This run uses the ASAP7 PDK with modified .lib files. The gates' delay, capacitance and power values were changed, so the results differ from those of the original ASAP7. The other PDK files (.lef, .gds, wire RC) are unchanged.

### config.mk
export PLATFORM = asap7
export DESIGN_NAME = node_mac_serial
export DESIGN_NICKNAME = d
export VERILOG_FILES = /design/src/rtl/node_mac_serial.sv
export SDC_FILE = /design/constraint.sdc
export NUM_CORES = 1
export LEC_CHECK = 0
export BC_NLDM_LIB_FILES = /design/modified/asap7sc7p5t_AO_RVT_FF_nldm_211120.lib /design/modified/asap7sc7p5t_INVBUF_RVT_FF_nldm_220122.lib /design/modified/asap7sc7p5t_OA_RVT_FF_nldm_211120.lib /design/modified/asap7sc7p5t_SIMPLE_RVT_FF_nldm_211120.lib /design/modified/asap7sc7p5t_SEQ_RVT_FF_nldm_220123.lib
export BUFFER_PORTS_ARGS = -buffer_cell BUFx2_ASAP7_75t_R
export CAP_MARGIN = 10
export CORE_MARGIN = 2
export CORE_UTILIZATION = 55
export CORNER = BC
export CTS_CLUSTER_SIZE = 12
export DETAILED_ROUTE_END_ITERATION = 10
export GPL_ROUTABILITY_DRIVEN = 0
export PLACE_DENSITY = 0.76
export RECOVER_POWER = 100
export SLEW_MARGIN = 20
export SYNTH_ARGS = -nofsm -noshare
export SYNTH_HDL_FRONTEND = slang
export SYNTH_SLANG_ARGS = --single-unit
### constraint.sdc
# times in ps, capacitances in fF
create_clock -name clk -period 1130 [get_ports clk]
set_input_delay 0 -clock clk [delete_from_list [all_inputs] [get_ports clk]]
set_output_delay 0 -clock clk [all_outputs]
set_load 10 [all_outputs]
### src/rtl/node_mac_serial.sv
// rtl/node_mac_serial.sv - serial signed MAC neuron: bias, round, ReLU, saturate to DW bits.
// Optional NODE_LEAKY_RELU_EN gives negative sums a rounded slope of 1/8 instead of zero.
module node_mac_serial #(
  parameter int N_IN = 10,
  parameter int DW   = 8,
  parameter int WW   = 8,
  parameter int FRAC = 6,
  parameter int ACCW = 23,
  parameter logic [N_IN*WW-1:0] WEIGHTS = 80'hD210FE1610FCE418F62C,
  parameter logic signed [ACCW-1:0] BIAS = -512
) (
  input  logic               clk,
  input  logic               reset,
  input  logic [N_IN*DW-1:0] in_data,
  input  logic               in_valid,
  output logic               in_ready,
  output logic [DW-1:0]      out_data,
  output logic               out_valid,
  input  logic               out_ready
);

  if (ACCW < DW + WW + $clog2(N_IN) + 1) begin : g_bad_accw
    $error("node_mac_serial: ACCW too small for N_IN/DW/WW");
  end

  localparam int IW = (N_IN > 1) ? $clog2(N_IN) : 1;
  localparam logic [IW-1:0] LAST = IW'(N_IN - 1);
  localparam logic signed [ACCW:0] HALF = (ACCW+1)'(2 ** (FRAC - 1));
  localparam logic signed [ACCW:0] MAXV = (ACCW+1)'(2 ** (DW - 1) - 1);
`ifdef NODE_LEAKY_RELU_EN
  localparam logic signed [ACCW:0] HALF_L = (ACCW+1)'(2 ** (FRAC + 2));
  localparam logic signed [ACCW:0] MINV   = (ACCW+1)'(-(2 ** (DW - 1)));
`endif

  typedef enum logic [1:0] {S_IDLE, S_MAC, S_ACT, S_OUT} state_t;

  state_t                  state_q, state_d;
  logic signed [ACCW-1:0]  acc_q, acc_d;
  logic [IW-1:0]           idx_q, idx_d;
  logic [N_IN*DW-1:0]      x_q, x_d;
  logic [DW-1:0]           out_data_q, out_data_d;
  logic                    out_valid_q, out_valid_d;
  logic                    in_ready_q, in_ready_d;

  logic signed [DW-1:0]    x_cur;
  logic signed [WW-1:0]    w_cur;
  logic signed [DW+WW-1:0] prod;
  logic signed [ACCW:0]    acc_ext, r_pos;
  logic [DW-1:0]           act;
`ifdef NODE_LEAKY_RELU_EN
  logic signed [ACCW:0]    r_neg;
`endif

  always_comb begin
    x_cur   = x_q[int'(idx_q)*DW +: DW];
    w_cur   = WEIGHTS[int'(idx_q)*WW +: WW];
    prod    = x_cur * w_cur;
    acc_ext = (ACCW+1)'(acc_q);
    r_pos   = (acc_ext + HALF) >>> FRAC;
    act     = (r_pos > MAXV) ? MAXV[DW-1:0] : r_pos[DW-1:0];
`ifdef NODE_LEAKY_RELU_EN
    r_neg   = (acc_ext + HALF_L) >>> (FRAC + 3);
    if (acc_q < 0) act = (r_neg < MINV) ? MINV[DW-1:0] : r_neg[DW-1:0];
`else
    if (acc_q < 0) act = '0;
`endif
  end

  always_comb begin
    state_d     = state_q;
    acc_d       = acc_q;
    idx_d       = idx_q;
    x_d         = x_q;
    out_data_d  = out_data_q;
    out_valid_d = out_valid_q;
    in_ready_d  = in_ready_q;
    case (state_q)
      S_IDLE: if (in_valid && in_ready_q) begin
        x_d        = in_data;
        acc_d      = BIAS;
        idx_d      = '0;
        in_ready_d = 1'b0;
        state_d    = S_MAC;
      end
      S_MAC: begin
        acc_d = acc_q + ACCW'(prod);
        idx_d = idx_q + IW'(1);
        if (idx_q == LAST) begin
          idx_d   = '0;
          state_d = S_ACT;
        end
      end
      S_ACT: begin
        out_data_d  = act;
        out_valid_d = 1'b1;
        state_d     = S_OUT;
      end
      S_OUT: if (out_ready) begin
        out_valid_d = 1'b0;
        in_ready_d  = 1'b1;
        state_d     = S_IDLE;
      end
      default: state_d = S_IDLE;
    endcase
  end

  always_ff @(posedge clk or negedge reset) begin
    if (!reset) begin
      state_q     <= S_IDLE;
      acc_q       <= '0;
      idx_q       <= '0;
      x_q         <= '0;
      out_data_q  <= '0;
      out_valid_q <= 1'b0;
      in_ready_q  <= 1'b1;
    end else begin
      state_q     <= state_d;
      acc_q       <= acc_d;
      idx_q       <= idx_d;
      x_q         <= x_d;
      out_data_q  <= out_data_d;
      out_valid_q <= out_valid_d;
      in_ready_q  <= in_ready_d;
    end
  end

  assign in_ready  = in_ready_q;
  assign out_data  = out_data_q;
  assign out_valid = out_valid_q;

endmodule

### asap7_excerpts/config.mk
# From asap7/config.mk (excerpt)
# The design's config.mk overrides what is set with ?=.
export DONT_USE_CELLS          = *x1p*_ASAP7* *xp*_ASAP7*
export DONT_USE_CELLS          += SDF* ICG*
export PLACE_DENSITY ?= 0.60
export MIN_ROUTING_LAYER       ?= M2
export MIN_CLK_ROUTING_LAYER   ?= M4
export MAX_ROUTING_LAYER       ?= M7
### asap7_excerpts/tech.lef
# From asap7/lef/asap7_tech_1x_201209.lef (excerpt)
LAYER M1
  TYPE ROUTING ;
  DIRECTION VERTICAL ;
  PITCH 0.036 ;
  WIDTH 0.018 ;
END M1
LAYER M2
  TYPE ROUTING ;
  DIRECTION HORIZONTAL ;
  WIDTH 0.018 ;
  PITCH 0.045 0.036 ;
END M2
LAYER M3
  TYPE ROUTING ;
  DIRECTION VERTICAL ;
  PITCH 0.036 ;
  WIDTH 0.018 ;
END M3
LAYER M4
  TYPE ROUTING ;
  DIRECTION HORIZONTAL ;
  PITCH 0.048 ;
  WIDTH 0.024 ;
END M4
LAYER M5
  TYPE ROUTING ;
  DIRECTION VERTICAL ;
  PITCH 0.048 ;
  WIDTH 0.024 ;
END M5
LAYER M6
  TYPE ROUTING ;
  DIRECTION HORIZONTAL ;
  PITCH 0.064 ;
  WIDTH 0.032 ;
END M6
LAYER M7
  TYPE ROUTING ;
  DIRECTION VERTICAL ;
  PITCH 0.064 ;
  WIDTH 0.032 ;
  TYPE ROUTING ;
  DIRECTION VERTICAL ;
END M7
# From asap7/lef/asap7sc7p5t_28_R_1x_220121a.lef (excerpt)
SITE asap7sc7p5t
  CLASS CORE ;
  SIZE 0.054 BY 0.270 ;
END asap7sc7p5t
### asap7_excerpts/setRC.tcl
# From asap7/setRC.tcl (excerpt)
# Resistance in kohm and capacitance in fF, per um of wire. Final timing uses extracted values instead.
set_layer_rc -layer M2 -resistance 4.62311E-02 -capacitance 1.84542E-01
set_layer_rc -layer M3 -resistance 3.63251E-02 -capacitance 1.53955E-01
set_layer_rc -layer M4 -resistance 2.03083E-02 -capacitance 1.89434E-01
set_layer_rc -layer M5 -resistance 1.93005E-02 -capacitance 1.71593E-01
set_layer_rc -layer M6 -resistance 1.18619E-02 -capacitance 1.76146E-01
set_layer_rc -layer M7 -resistance 1.25311E-02 -capacitance 1.47030E-01
set_wire_rc -signal -resistance 3.23151E-02 -capacitance 1.73323E-01
set_wire_rc -clock -resistance 5.13971E-02 -capacitance 1.44549E-01
### asap7_excerpts/modified/cells.lib
/* modified .lib: these are not the original PDK's values */
/* Excerpt of the modified library that the flow read. It holds, for a selection of cell families,
   the type with the most total area after synthesis. Some cells of the worst setup path after
   synthesis are included. Some of that path's arcs have their delay table, with only the index
   points near the path's slews and loads. Of an arc's conditions, only those that set its delay on
   the path are kept. The other tables are samples, cut to their first index points. All files have
   the units and conditions of the first. Everything else is left out. */
/* /design/modified/asap7sc7p5t_AO_RVT_FF_nldm_211120.lib (modified) */
library (asap7sc7p5t_AO_RVT_FF_nldm_211120) {
  delay_model : table_lookup;
  capacitive_load_unit (1,ff);
  leakage_power_unit : "1pW";
  time_unit : "1ps";
  voltage_unit : "1V";
  nom_voltage : 0.77;
  lu_table_template (delay_template_7x7_x1) {
    variable_1 : input_net_transition;
    variable_2 : total_output_net_capacitance;
  }
  power_lut_template (power_template_7x7_x1) {
    variable_1 : input_transition_time;
    variable_2 : total_output_net_capacitance;
  }
  cell (AO21x1_ASAP7_75t_R) {
    area : 0.08748;
    leakage_power () {
      value : 48.3889;
    }
    pin (Y) {
      direction : output;
      function : "(A1 * A2) + (B)";
      timing () {
        related_pin : "B";
        timing_sense : positive_unate;
        timing_type : combinational;
        when : "(!A1 * A2)";
        cell_fall (delay_template_7x7_x1) {
          index_1 ("5, 10, 20");
          index_2 ("0.72, 1.44");
          values ( \
            "11.2394, 12.8767", \
            "12.0755, 13.7141", \
            "13.642, 15.2968" \
          );
        }
      }
      internal_power () {
        related_pin : "B";
        when : "(!A1 * !A2)";
        rise_power (power_template_7x7_x1) {
          index_1 ("5, 10, 20");
          index_2 ("0.72, 1.44");
          values ( \
            "0.142002, 0.148682", \
            "0.135183, 0.140681", \
            "0.131191, 0.136174" \
          );
        }
      }
    }
    pin (A1) {
      direction : input;
      capacitance : 0.545607;
      rise_capacitance : 0.545607;
      fall_capacitance : 0.538205;
    }
    pin (A2) {
      direction : input;
      capacitance : 0.558072;
      rise_capacitance : 0.558072;
      fall_capacitance : 0.557921;
    }
    pin (B) {
      direction : input;
      capacitance : 0.558327;
      rise_capacitance : 0.5516;
      fall_capacitance : 0.558327;
    }
  }
}
/* /design/modified/asap7sc7p5t_INVBUF_RVT_FF_nldm_220122.lib (modified) */
library (asap7sc7p5t_INVBUF_RVT_FF_nldm_211120) {
  lu_table_template (delay_template_7x7_x1) {
    variable_1 : input_net_transition;
    variable_2 : total_output_net_capacitance;
  }
  cell (BUFx2_ASAP7_75t_R) {
    area : 0.0729;
    leakage_power () {
      value : 45.2289;
    }
    pin (Y) {
      direction : output;
      function : "A";
    }
    pin (A) {
      direction : input;
      capacitance : 0.617435;
      rise_capacitance : 0.617435;
      fall_capacitance : 0.617075;
    }
  }
  cell (BUFx6f_ASAP7_75t_R) {
    area : 0.1458;
    pin (Y) {
      direction : output;
      function : "A";
      timing () {
        related_pin : "A";
        timing_sense : positive_unate;
        timing_type : combinational;
        cell_fall (delay_template_7x7_x1) {
          index_1 ("10, 20, 40");
          index_2 ("2.88, 5.76, 11.52");
          values ( \
            "12.0286, 13.4857, 15.9705", \
            "14.7965, 16.2762, 18.7155", \
            "18.7692, 20.331, 22.8834" \
          );
        }
      }
    }
    pin (A) {
      direction : input;
      capacitance : 1.42648;
      rise_capacitance : 1.42648;
      fall_capacitance : 1.42269;
    }
  }
  cell (INVx1_ASAP7_75t_R) {
    area : 0.04374;
    leakage_power () {
      value : 14.025;
    }
    pin (Y) {
      direction : output;
      function : "!A";
      timing () {
        related_pin : "A";
        timing_sense : negative_unate;
        timing_type : combinational;
        cell_rise (delay_template_7x7_x1) {
          index_1 ("5, 10, 20");
          index_2 ("0.72, 1.44");
          values ( \
            "3.14032, 4.33438", \
            "4.03397, 5.35117", \
            "5.29867, 7.04831" \
          );
        }
      }
    }
    pin (A) {
      direction : input;
      capacitance : 0.64953;
      rise_capacitance : 0.649494;
      fall_capacitance : 0.64953;
    }
  }
}
/* /design/modified/asap7sc7p5t_OA_RVT_FF_nldm_211120.lib (modified) */
library (asap7sc7p5t_OA_RVT_FF_nldm_211120) {
  lu_table_template (delay_template_7x7_x1) {
    variable_1 : input_net_transition;
    variable_2 : total_output_net_capacitance;
  }
  cell (OA211x2_ASAP7_75t_R) {
    area : 0.11664;
    leakage_power () {
      value : 45.0467;
    }
    pin (Y) {
      direction : output;
      function : "(A1 * B * C) + (A2 * B * C)";
      timing () {
        related_pin : "B";
        timing_sense : positive_unate;
        timing_type : combinational;
        when : "(A1 * A2 * C)";
        cell_fall (delay_template_7x7_x1) {
          index_1 ("5, 10");
          index_2 ("1.44, 2.88");
          values ( \
            "19.4339, 21.6218", \
            "20.6374, 22.8229" \
          );
        }
      }
    }
    pin (A1) {
      direction : input;
      capacitance : 0.611518;
      rise_capacitance : 0.606402;
      fall_capacitance : 0.611518;
    }
    pin (A2) {
      direction : input;
      capacitance : 0.644573;
      rise_capacitance : 0.644176;
      fall_capacitance : 0.644573;
    }
    pin (B) {
      direction : input;
      capacitance : 0.493829;
      rise_capacitance : 0.493829;
      fall_capacitance : 0.486229;
    }
    pin (C) {
      direction : input;
      capacitance : 0.505405;
      rise_capacitance : 0.505405;
      fall_capacitance : 0.49623;
    }
  }
}
/* /design/modified/asap7sc7p5t_SIMPLE_RVT_FF_nldm_211120.lib (modified) */
library (asap7sc7p5t_SIMPLE_RVT_FF_nldm_250407) {
  lu_table_template (delay_template_7x7) {
    variable_1 : input_net_transition;
    variable_2 : total_output_net_capacitance;
  }
  power_lut_template (power_template_7x7) {
    variable_1 : input_transition_time;
    variable_2 : total_output_net_capacitance;
  }
  cell (AND2x2_ASAP7_75t_R) {
    area : 0.08748;
    cell_leakage_power : 40.2114;
    leakage_power () {
      value : 40.2114;
    }
    pin (Y) {
      direction : output;
      function : "(A * B)";
    }
    pin (A) {
      direction : input;
      capacitance : 0.610769;
      rise_capacitance : 0.610769;
      fall_capacitance : 0.598575;
    }
    pin (B) {
      direction : input;
      capacitance : 0.623172;
      rise_capacitance : 0.62223;
      fall_capacitance : 0.623172;
    }
  }
  cell (AND3x1_ASAP7_75t_R) {
    area : 0.08748;
    pin (Y) {
      direction : output;
      function : "(A * B * C)";
      timing () {
        related_pin : "B";
        timing_sense : positive_unate;
        timing_type : combinational;
        cell_fall (delay_template_7x7) {
          index_1 ("10, 20, 40");
          index_2 ("0.72, 1.44");
          values ( \
            "10.6205, 12.2591", \
            "12.8895, 14.5689", \
            "16.0015, 17.7428" \
          );
        }
      }
    }
    pin (A) {
      direction : input;
      capacitance : 0.705588;
      rise_capacitance : 0.704616;
      fall_capacitance : 0.705588;
    }
    pin (B) {
      direction : input;
      capacitance : 0.661443;
      rise_capacitance : 0.661443;
      fall_capacitance : 0.649378;
    }
    pin (C) {
      direction : input;
      capacitance : 0.69705;
      rise_capacitance : 0.69705;
      fall_capacitance : 0.684156;
    }
  }
  cell (FAx1_ASAP7_75t_R) {
    area : 0.20412;
    cell_leakage_power : 81.4408;
    leakage_power () {
      value : 81.4408;
    }
    pin (CON) {
      direction : output;
      function : "(!A * !B) + (!A * !CI) + (!B * !CI)";
      timing () {
        related_pin : "B";
        timing_sense : negative_unate;
        timing_type : combinational;
        when : "(!A * CI)";
        cell_rise (delay_template_7x7) {
          index_1 ("5, 10");
          index_2 ("2.88, 5.76, 11.52");
          values ( \
            "19.197, 29.9447, 51.3037", \
            "20.2525, 31.0496, 52.4397" \
          );
        }
      }
      internal_power () {
        related_pin : "CI";
        rise_power (power_template_7x7) {
          index_1 ("5, 10, 20");
          index_2 ("0.72, 1.44, 2.88");
          values ( \
            "0.529968, 0.533618, 0.536307", \
            "0.522169, 0.527893, 0.532836", \
            "0.509897, 0.518245, 0.526344" \
          );
        }
      }
    }
    pin (SN) {
      direction : output;
      function : "(A * B * !CI) + (A * !B * CI) + (!A * B * CI) + (!A * !B * !CI)";
    }
    pin (A) {
      direction : input;
      capacitance : 1.61419;
      rise_capacitance : 1.61419;
      fall_capacitance : 1.61271;
    }
    pin (B) {
      direction : input;
      capacitance : 1.77116;
      rise_capacitance : 1.76858;
      fall_capacitance : 1.77116;
    }
    pin (CI) {
      direction : input;
      capacitance : 1.30452;
      rise_capacitance : 1.30274;
      fall_capacitance : 1.30452;
    }
  }
  cell (NAND2x1_ASAP7_75t_R) {
    area : 0.08748;
    cell_leakage_power : 28.4789;
    leakage_power () {
      value : 28.4789;
    }
    pin (Y) {
      direction : output;
      function : "(!A) + (!B)";
      timing () {
        related_pin : "B";
        timing_sense : negative_unate;
        timing_type : combinational;
        cell_rise (delay_template_7x7) {
          index_1 ("5, 10");
          index_2 ("2.88, 5.76, 11.52");
          values ( \
            "12.7683, 20.7611, 36.5456", \
            "14.4458, 22.4947, 38.3296" \
          );
        }
      }
    }
    pin (A) {
      direction : input;
      capacitance : 1.00345;
      rise_capacitance : 1.00345;
      fall_capacitance : 0.972138;
    }
    pin (B) {
      direction : input;
      capacitance : 1.00491;
      rise_capacitance : 1.00341;
      fall_capacitance : 1.00491;
    }
  }
  cell (NOR2x1_ASAP7_75t_R) {
    area : 0.08748;
    cell_leakage_power : 23.8539;
    leakage_power () {
      value : 23.8539;
    }
    pin (Y) {
      direction : output;
      function : "(!A * !B)";
    }
    pin (A) {
      direction : input;
      capacitance : 0.827974;
      rise_capacitance : 0.80009;
      fall_capacitance : 0.827974;
    }
    pin (B) {
      direction : input;
      capacitance : 0.839184;
      rise_capacitance : 0.839184;
      fall_capacitance : 0.837695;
    }
  }
  cell (NOR3x1_ASAP7_75t_R) {
    area : 0.16038;
    pin (Y) {
      direction : output;
      function : "(!A * !B * !C)";
      timing () {
        related_pin : "B";
        timing_sense : negative_unate;
        timing_type : combinational;
        cell_fall (delay_template_7x7) {
          index_1 ("10, 20, 40");
          index_2 ("0.72, 1.44");
          values ( \
            "10.9346, 12.9536", \
            "13.777, 16.1696", \
            "17.6997, 20.7463" \
          );
        }
      }
    }
    pin (A) {
      direction : input;
      capacitance : 1.09077;
      rise_capacitance : 1.09077;
      fall_capacitance : 1.0872;
    }
    pin (B) {
      direction : input;
      capacitance : 1.06133;
      rise_capacitance : 1.02389;
      fall_capacitance : 1.06133;
    }
    pin (C) {
      direction : input;
      capacitance : 1.03147;
      rise_capacitance : 0.989953;
      fall_capacitance : 1.03147;
    }
  }
  cell (OR2x2_ASAP7_75t_R) {
    area : 0.08748;
    cell_leakage_power : 84.3712;
    leakage_power () {
      value : 84.3712;
    }
    pin (Y) {
      direction : output;
      function : "(A) + (B)";
      timing () {
        related_pin : "A";
        timing_sense : positive_unate;
        timing_type : combinational;
        cell_fall (delay_template_7x7) {
          index_1 ("20, 40, 80");
          index_2 ("2.88, 5.76, 11.52");
          values ( \
            "14.1732, 16.7538, 21.312", \
            "16.3918, 19.0429, 23.6499", \
            "19.601, 22.3436, 27.0423" \
          );
        }
      }
    }
    pin (A) {
      direction : input;
      capacitance : 0.671719;
      rise_capacitance : 0.656968;
      fall_capacitance : 0.671719;
    }
    pin (B) {
      direction : input;
      capacitance : 0.669289;
      rise_capacitance : 0.669289;
      fall_capacitance : 0.668621;
    }
  }
  cell (TIEHIx1_ASAP7_75t_R) {
    area : 0.04374;
    cell_leakage_power : 0.492962;
    leakage_power () {
      value : 0.492962;
    }
    pin (H) {
      direction : output;
      function : "1";
    }
  }
  cell (XNOR2x2_ASAP7_75t_R) {
    area : 0.16038;
    cell_leakage_power : 111.143;
    leakage_power () {
      value : 111.143;
    }
    pin (Y) {
      direction : output;
      function : "(A * B) + (!A * !B)";
    }
    pin (A) {
      direction : input;
      capacitance : 1.20129;
      rise_capacitance : 1.19417;
      fall_capacitance : 1.20129;
    }
    pin (B) {
      direction : input;
      capacitance : 1.12592;
      rise_capacitance : 1.12592;
      fall_capacitance : 1.01922;
    }
  }
  cell (XOR2x2_ASAP7_75t_R) {
    area : 0.16038;
    pin (Y) {
      direction : output;
      function : "(A * !B) + (!A * B)";
      timing () {
        related_pin : "B";
        timing_sense : non_unate;
        timing_type : combinational;
        cell_rise (delay_template_7x7) {
          index_1 ("20, 40");
          index_2 ("1.44, 2.88, 5.76");
          values ( \
            "17.2949, 18.8952, 21.6227", \
            "19.9965, 21.5896, 24.3136" \
          );
        }
      }
    }
    pin (A) {
      direction : input;
      capacitance : 1.10537;
      rise_capacitance : 1.01978;
      fall_capacitance : 1.10537;
    }
    pin (B) {
      direction : input;
      capacitance : 1.20073;
      rise_capacitance : 1.20073;
      fall_capacitance : 1.19347;
    }
  }
}
/* /design/modified/asap7sc7p5t_SEQ_RVT_FF_nldm_220123.lib (modified) */
library (asap7sc7p5t_SEQ_RVT_FF_nldm_220123) {
  lu_table_template (delay_template_7x7) {
    variable_1 : input_net_transition;
    variable_2 : total_output_net_capacitance;
  }
  power_lut_template (passive_power_template_7x1) {
    variable_1 : input_transition_time;
  }
  cell (DFFASRHQNx1_ASAP7_75t_R) {
    area : 0.37908;
    leakage_power () {
      value : 80.0818;
    }
    pin (QN) {
      direction : output;
      function : "IQN";
      timing () {
        related_pin : "CLK";
        timing_sense : non_unate;
        timing_type : rising_edge;
        cell_fall (delay_template_7x7) {
          index_1 ("5, 10");
          index_2 ("0.72, 1.44");
          values ( \
            "24.8352, 27.4997", \
            "25.8771, 28.545" \
          );
        }
      }
    }
    pin (CLK) {
      direction : input;
      capacitance : 0.442774;
      rise_capacitance : 0.442774;
      fall_capacitance : 0.442603;
      internal_power () {
        when : "(!D * !RESETN * !SETN * !QN)";
        rise_power (passive_power_template_7x1) {
          index_1 ("5, 10");
          values ( \
            "0.24084, 0.237355" \
          );
        }
      }
    }
    pin (D) {
      direction : input;
      capacitance : 0.548618;
      rise_capacitance : 0.548618;
      fall_capacitance : 0.54605;
    }
    pin (RESETN) {
      direction : input;
      capacitance : 0.70656;
      rise_capacitance : 0.70656;
      fall_capacitance : 0.704267;
    }
    pin (SETN) {
      direction : input;
      capacitance : 1.02472;
      rise_capacitance : 1.02266;
      fall_capacitance : 1.02472;
    }
    ff (IQN,IQNN) {
      clear : "!SETN";
      clocked_on : "CLK";
      next_state : "!D";
      preset : "!RESETN";
    }
  }
}
The following results are with the modified .lib, not the original.
Word level (Yosys, flattened, before mapping):

Index checks and enable logic that the tools add are counted.

* add/sub/neg operators: 3
* $mul: 1
* order comparisons: 2
* equality and inequality tests: 7
* shifts and indexed selects: 2
* muxes and demuxes: 16
* reductions and logical operators: 10

Operators with widths (count)
* 80-bit by 8-bit indexed part select with 8-bit output: 1
* 80-bit by 8-bit indexed part select with 8-bit output (first input constant): 1
* 23-bit case mux with 2 select lines: 1
* 23-bit by 7-bit adder with 24-bit output (second input constant): 1
* 23-bit by 16-bit adder with 23-bit output: 1
* 23-bit by 1-bit < comparator with 1-bit output (second input constant): 1
* 23-bit two-way mux: 1
* 18-bit by 8-bit > comparator with 1-bit output (second input constant): 1
* 8-bit by 8-bit multiplier with 16-bit output: 1
* 8-bit two-way mux: 2
* 4-bit two-way mux: 2
* 2-bit case mux with 4 select lines: 1
* 4-bit case mux with 2 select lines: 1
* 2-bit two-way mux: 3
* 2-bit != test (second input constant): 3
* 2-bit AND reduction: 3
* 3-bit AND reduction: 2
* 2-bit nonzero test: 3
* 4-bit by 1-bit adder with 4-bit output (second input constant): 1
* 2-bit equality test (second input constant): 2
* 4-bit equality test (second input constant): 1
* 1-bit case mux with 2 select lines: 2
* 1-bit two-way mux: 3
* 2-bit by 1-bit equality test with 1-bit output (second input constant): 1
* 2 further kinds: 2

* register bits: 119
* output and inout port bits: 10
* word-level logic and storage cells: 48

Depth between registers and ports, before layout:

* depth in word-level cells: 4
* gate-level depth with buffers: 29
* gate-level depth less buffers: 25

Least setup slack after synthesis:

No wires, ideal clock.

* kind: flip-flop to flip-flop
* start point: register idx_q[0]
* end point: register acc_q[20]
* arrival time: 501.4 ps
* required time: 1125.3 ps
* slack: 623.9 ps
* cell stages (with the launch flop): 25
* period minus slack after synthesis: 506.1 ps
* cells stage by stage: DFFASRHQNx1 > BUFx6f > BUFx12f > BUFx4f > BUFx2 > BUFx2 > AO21x1 > NAND2x1 > NAND2x1 > BUFx2 > XOR2x2 > FAx1 > INVx1 > XNOR2x2 > FAx1 > OR2x2 > AND3x1 > OA211x2 > AOI21x1 > AND5x2 > AO32x1 > AO21x2 > AND2x4 > AND4x1 > NOR3x1

* longest elaborated chain between the ends: 4
* elaborated cells between the ends (all ways): 5

Ends and longest elaborated chain
* start: declaration: RTL line 39 `logic [IW-1:0] idx_q, idx_d;`
* start signal: assignment: RTL line 119 `idx_q <= idx_d;`
* 80-bit by 8-bit indexed part select with 8-bit output (on tied branches): RTL line 55, 56
* 8-bit by 8-bit multiplier with 16-bit output *: RTL line 57 `prod = x_cur * w_cur;`
* 23-bit by 16-bit adder with 23-bit output *: RTL line 86 `acc_d = acc_q + ACCW'(prod);`
* 23-bit case mux with 2 select lines *: RTL line 77 `case (state_q)`
* end signal: assignment: RTL line 110 `acc_q <= '0;`
* end signal: assignment: RTL line 118 `acc_q <= acc_d;`
* end: declaration: RTL line 38 `logic signed [ACCW-1:0] acc_q, acc_d;`

Mark *: on every way between the ends. The rest lies on a longest branch, timed or not.
A chain may end at the register's enable or synchronous reset.

Final worst setup path:

* start point: register idx_q[1]
* end point: register acc_q[20]

The elaborated chain is that of the path after synthesis.

Cells and area after synthesis, for the excerpt's cell types:

Instances and area
* DFFASRHQNx1: count 117, area 44.352 um^2
* AO21x1: count 128, area 11.197 um^2
* FAx1: count 53, area 10.818 um^2
* XNOR2x2: count 67, area 10.745 um^2
* NOR2x1: count 113, area 9.885 um^2
* NAND2x1: count 84, area 7.348 um^2
* INVx1: count 123, area 5.380 um^2
* XOR2x2: count 31, area 4.972 um^2
* OA211x2: count 40, area 4.666 um^2
* AND2x2: count 52, area 4.549 um^2
* BUFx2: count 50, area 3.645 um^2
* AND3x1: count 30, area 2.624 um^2
* OR2x2: count 29, area 2.537 um^2
* BUFx6f: count 3, area 0.437 um^2
* NOR3x1: count 2, area 0.321 um^2
* TIEHIx1: count 1, area 0.044 um^2
* other types (36): count 206, area 25.223 um^2
* total: count 1129, area 148.745 um^2

Slew, load and delay along the worst setup path after synthesis:

No wires, ideal clock.

* kind: flip-flop to flip-flop
* launch clock arrival: 0.0 ps

Arc by arc
* DFFASRHQNx1: pins CLK to QN, transitions rise to fall, input slew 0.0 ps, load capacitance 1.42 fF, arc delay 26.4 ps, arrival at the output 26.4 ps
* BUFx6f: pins A to Y, transitions fall to fall, input slew 12.9 ps, load capacitance 7.91 fF, arc delay 15.2 ps, arrival at the output 41.6 ps
* BUFx12f: pins A to Y, transitions fall to fall, input slew 9.2 ps, load capacitance 9.41 fF, arc delay 13.2 ps, arrival at the output 54.8 ps
* BUFx4f: pins A to Y, transitions fall to fall, input slew 7.5 ps, load capacitance 6.86 fF, arc delay 14.9 ps, arrival at the output 69.7 ps
* BUFx2: pins A to Y, transitions fall to fall, input slew 10.7 ps, load capacitance 7.83 fF, arc delay 21.4 ps, arrival at the output 91.1 ps
* BUFx2: pins A to Y, transitions fall to fall, input slew 20.0 ps, load capacitance 7.08 fF, arc delay 23.2 ps, arrival at the output 114.3 ps
* AO21x1: pins B to Y, transitions fall to fall, input slew 18.5 ps, load capacitance 1.00 fF, arc delay 14.1 ps, arrival at the output 128.4 ps
* NAND2x1: pins B to Y, transitions fall to rise, input slew 6.6 ps, load capacitance 7.02 fF, arc delay 24.8 ps, arrival at the output 153.1 ps
* NAND2x1: pins B to Y, transitions rise to fall, input slew 48.6 ps, load capacitance 6.26 fF, arc delay 29.1 ps, arrival at the output 182.3 ps
* BUFx2: pins A to Y, transitions fall to fall, input slew 40.1 ps, load capacitance 10.36 fF, arc delay 31.3 ps, arrival at the output 213.6 ps
* XOR2x2: pins B to Y, transitions fall to rise, input slew 26.1 ps, load capacitance 1.77 fF, arc delay 18.5 ps, arrival at the output 232.0 ps
* FAx1: pins B to SN, transitions rise to fall, input slew 6.3 ps, load capacitance 2.68 fF, arc delay 37.2 ps, arrival at the output 269.2 ps
* [2 not listed]
* FAx1: pins B to CON, transitions fall to rise, input slew 5.8 ps, load capacitance 5.49 fF, arc delay 29.1 ps, arrival at the output 328.4 ps
* FAx1: pins CON to SN, transitions rise to fall, input slew 56.5 ps, load capacitance 3.35 fF, arc delay 21.1 ps, arrival at the output 349.5 ps
* OR2x2: pins A to Y, transitions fall to fall, input slew 38.6 ps, load capacitance 4.75 fF, arc delay 18.0 ps, arrival at the output 367.5 ps
* AND3x1: pins B to Y, transitions fall to fall, input slew 10.5 ps, load capacitance 0.49 fF, arc delay 10.2 ps, arrival at the output 377.7 ps
* OA211x2: pins B to Y, transitions fall to fall, input slew 5.2 ps, load capacitance 1.09 fF, arc delay 18.9 ps, arrival at the output 396.6 ps
* AOI21x1: pins B to Y, transitions fall to rise, input slew 8.0 ps, load capacitance 1.11 fF, arc delay 7.1 ps, arrival at the output 403.7 ps
* AND5x2: pins E to Y, transitions rise to rise, input slew 9.3 ps, load capacitance 4.58 fF, arc delay 29.5 ps, arrival at the output 433.2 ps
* AO32x1: pins A1 to Y, transitions rise to rise, input slew 18.1 ps, load capacitance 1.27 fF, arc delay 16.5 ps, arrival at the output 449.7 ps
* AO21x2: pins B to Y, transitions rise to rise, input slew 9.8 ps, load capacitance 1.59 fF, arc delay 10.2 ps, arrival at the output 459.9 ps
* AND2x4: pins B to Y, transitions rise to rise, input slew 6.7 ps, load capacitance 2.87 fF, arc delay 12.3 ps, arrival at the output 472.2 ps
* AND4x1: pins B to Y, transitions rise to rise, input slew 7.0 ps, load capacitance 1.02 fF, arc delay 18.6 ps, arrival at the output 490.9 ps
* NOR3x1: pins B to Y, transitions rise to fall, input slew 10.4 ps, load capacitance 0.55 fF, arc delay 10.6 ps, arrival at the output 501.4 ps

* arrival time: 501.4 ps
* required time: 1125.3 ps
* slack: 623.9 ps

The following results are with the modified .lib, not the original.
==> flow_summary.json <==
{
  "violations": "max-capacitance violations, max-slew violations",
  "tightestPinTransition_ps": 334,
  "clk_pin_slew_ps": 11,
  "powerDensity_nw_per_um2": 1550,
  "grt_pass1_wl_um": 5690,
  "wl_per_cell_um": 2.25,
  "ys.flop_type": "DFFASRHQNx1",
  "irDropWorstVdd_mv": 1.06,
  "hp-class": "input port to flip-flop",
  "crit_required_ps": 1181,
  "drive_above_1_share_pct": 48.5,
  "rr_worst_depth": 21,
  "clock_latency_ps": 60,
  "vias": 13198,
  "crit_type": "flip-flop to flip-flop",
  "synthArstFlopShare_pct": 100,
  "synth_largest_area_cell": "DFFASRHQNx1",
  "post-cts-setup-buffers": 0,
  "hold_viol_final": 0,
  "portBuffers": 92,
  "clock_path_buffers": 2,
  "grt.total_usage_pct": 10.3,
  "rows": 60,
  "hold_start": "in_data[73]",
  "m3RoutedLength_um": 2220,
  "io_pins": 94,
  "fin_nets": 1849,
  "drt-m2-wl_um": 1200,
  "cts_tree": "built",
  "cts_root_buf": "BUFx4",
  "detail_route.first_pass.iterations": 6,
  "cts_repair_resize_count": 0,
  "min_to": "x_q[73]",
  "wl_m4_um": 534,
  "max-cap-violations": 1,
  "yosysMostFrequentCell": "AO21x1",
  "setup_tns_ps": 0,
  "area_delta_synth_final_pct": 30.8,
  "post-route-period-util_pct": 61.1,
  "syn-cell-area_um2": 149,
  "yosysTopAreaCellShare_pct": 29.8,
  "synth.distinct_cells": 52,
  "drt-initial-drc-count": 374,
  "dp_cells": 1400,
  "ys_seq_area_share_pct": 29.8,
  "layout_min_cycle_time_ps": 690,
  "drt-total-wl_um": 4160,
  "max_clock_freq_mhz": 1450,
  "arrival_ps": 741,
  "finalNonFillerCells": 1845,
  "path_max_fanout": 26,
  "worstSetupStartpointType": "flip-flop",
  "holdPathStages": 7,
  "r2r-end": "acc_q[20]",
  "cts-buffers-inserted": 17,
  "reg2reg_from": "idx_q[1]",
  "die_y_um": 20.4,
  "die_area_um2": 418,
  "die_x_um": 20.4,
  "viasPerCell": 7.15,
  "synth_common_cells": "AO21x1 (128), INVx1 (123), DFFASRHQNx1 (117), NOR2x1 (113), NAND2x1 (84)",
  "grt_pass1_vias": 11466,
  "htree_levels": 4,
  "synth-warning-count": 1,
  "syn_avg_cell_area_um2": 0.132,
  "synth_seq_cells": 117,
  "slew_viol_final": 51,
  "max_slew_margin_pct": -4.51,
  "grt_max_degree": 113,
  "outcome": "finished with violations",
  "rsz0062_at_grt": "no",
  "synthTopCellsByArea": "DFFASRHQNx1 (30%), AO21x1 (7.5%), FAx1 (7.3%)",
  "clock-sinks": 117,
  "leakagePower_nw": 72.6,
  "antenna-diode-count": 0,
  "ant_nets": 0,
  "route.detailed.drc": 0,
  "hpwl_um": 2380,
  "initial_core_util_pct": 56.1,
  "setup-violations-final": 0,
  "netlist_instances": 1129,
  "reg2reg_slack_ps": 440,
  "grt.overflow.total": 0,
  "cp-end-kind": "flip-flop",
  "final.setup_skew_ps": 7.07,
  "coreArea_um2": 265
}
critical path, cell delays in order (launching register included):
cell and delay [ps]:
DFFASRHQNx1 61, BUFx2 45, INVx1 49, OA211x2 39
OR3x1 18, AND2x2 21, NAND2x1 84, NOR2x1 29
FAx1 50, INVx1 16, XNOR2x2 18, FAx1 54
OR2x2 20, AND3x1 11, OA211x2 19, AOI21x1 6
AND5x1 37, AO32x1 20, AO21x2 10, AND2x2 15
AND4x1 20, NOR3x1 11
area by class of cell:
cell class / count / area [µm²]
clock buffers: 24 / 4.68
clock inverters: 8 / 0.656
fillers: 1165 / 70.5
inverters: 128 / 5.70
multi-input cells: 821 / 92.9
flip-flops and latches: 117 / 44.4
well taps: 120 / 3.50
tie cells: 118 / 5.16
repair buffers: 509 / 37.6
layer usage:
| metal | global-route usage [%] | part of all wire [%] |
|---|---|---|
| M2 | 22.5 | 29 |
| M7 | 0 | 0.096 |
| M4 | 2.72 | 13 |
| M6 | 0 | 0.024 |
| M5 | 2.18 | 4.8 |
| M3 | 22.7 | 53 |
state kept, by name, indices dropped and copies added (netlist names):
signal	count
idx_q	4
acc_q	22
state_q	2
out_data	7
out_valid	1
in_ready	1
x_q	80
worst max path at each step:
stage / from / to / slack (ps) / depth (start not counted)
after detailed placement: idx_q[1] / acc_q[20] / 498 / 20
after global routing: idx_q[1] / acc_q[20] / 422 / 21
after global placement: idx_q[0] / acc_q[20] / 489 / 20
after floorplan: idx_q[0] / acc_q[20] / 624 / 24
after CTS: idx_q[1] / acc_q[20] / 495 / 20
final: idx_q[1] / acc_q[20] / 440 / 21
kinds of logic after synthesis:
logic type	share of synthesized area [%]
and+or+nand+nor	22.4
DFF	29.8
xor gates and xnor gates	10.7
other	0.0588
buffers and inverters	7.44
adders and majority gates	9.21
AOI/OAI and AO/OA	20.4
placed cells by master (no fill, tap or decap), types with 22 or more instances in the layout:
| master | instances |
|---|---|
| BUFx2 | 509 |
| AO21x1 | 128 |
| INVx1 | 124 |
| DFFASRHQNx1 | 117 |
| TIEHIx1 | 117 |
| NOR2x1 | 113 |
| NAND2x1 | 85 |
| XNOR2x2 | 67 |
| AND2x2 | 53 |
| FAx1 | 53 |
| OA211x2 | 40 |
| XOR2x2 | 31 |
| AND3x1 | 30 |
| OR2x2 | 29 |
| OA21x2 | 26 |
| OR3x1 | 25 |
| MAJx2 | 22 |
stage by stage:
stage	hold WS, ps	cell area (µm²)	power [mW]	setup WS [ps]	utilization [%]
after CTS	-16.2	186	0.288	495	70.1
after global routing	4.21	195	0.307	422	73.4
final	5.08	195	0.301	440	73.4
after floorplan	-17.5	154	0.0955	624	-
after detailed placement	12.9	160	0.104	498	60.2
after global placement	12.8	159	0.104	489	60.0
what timing repair did:
item                       in CTS  in global routing
hold buffers                  288                124
hold endpoints to repair      132                 62
setup endpoints to repair       0                  0
power by group:
group / switching, mW / internal, mW / total [mW]
clock: 0.0736 / 0.100 / 0.174
sequential: 0 / 0.0903 / 0.0903
combinational: 0.0164 / 0.0205 / 0.0369
total: 0.0899 / 0.211 / 0.301
Note: power is estimated with default switching activity, not from simulation.
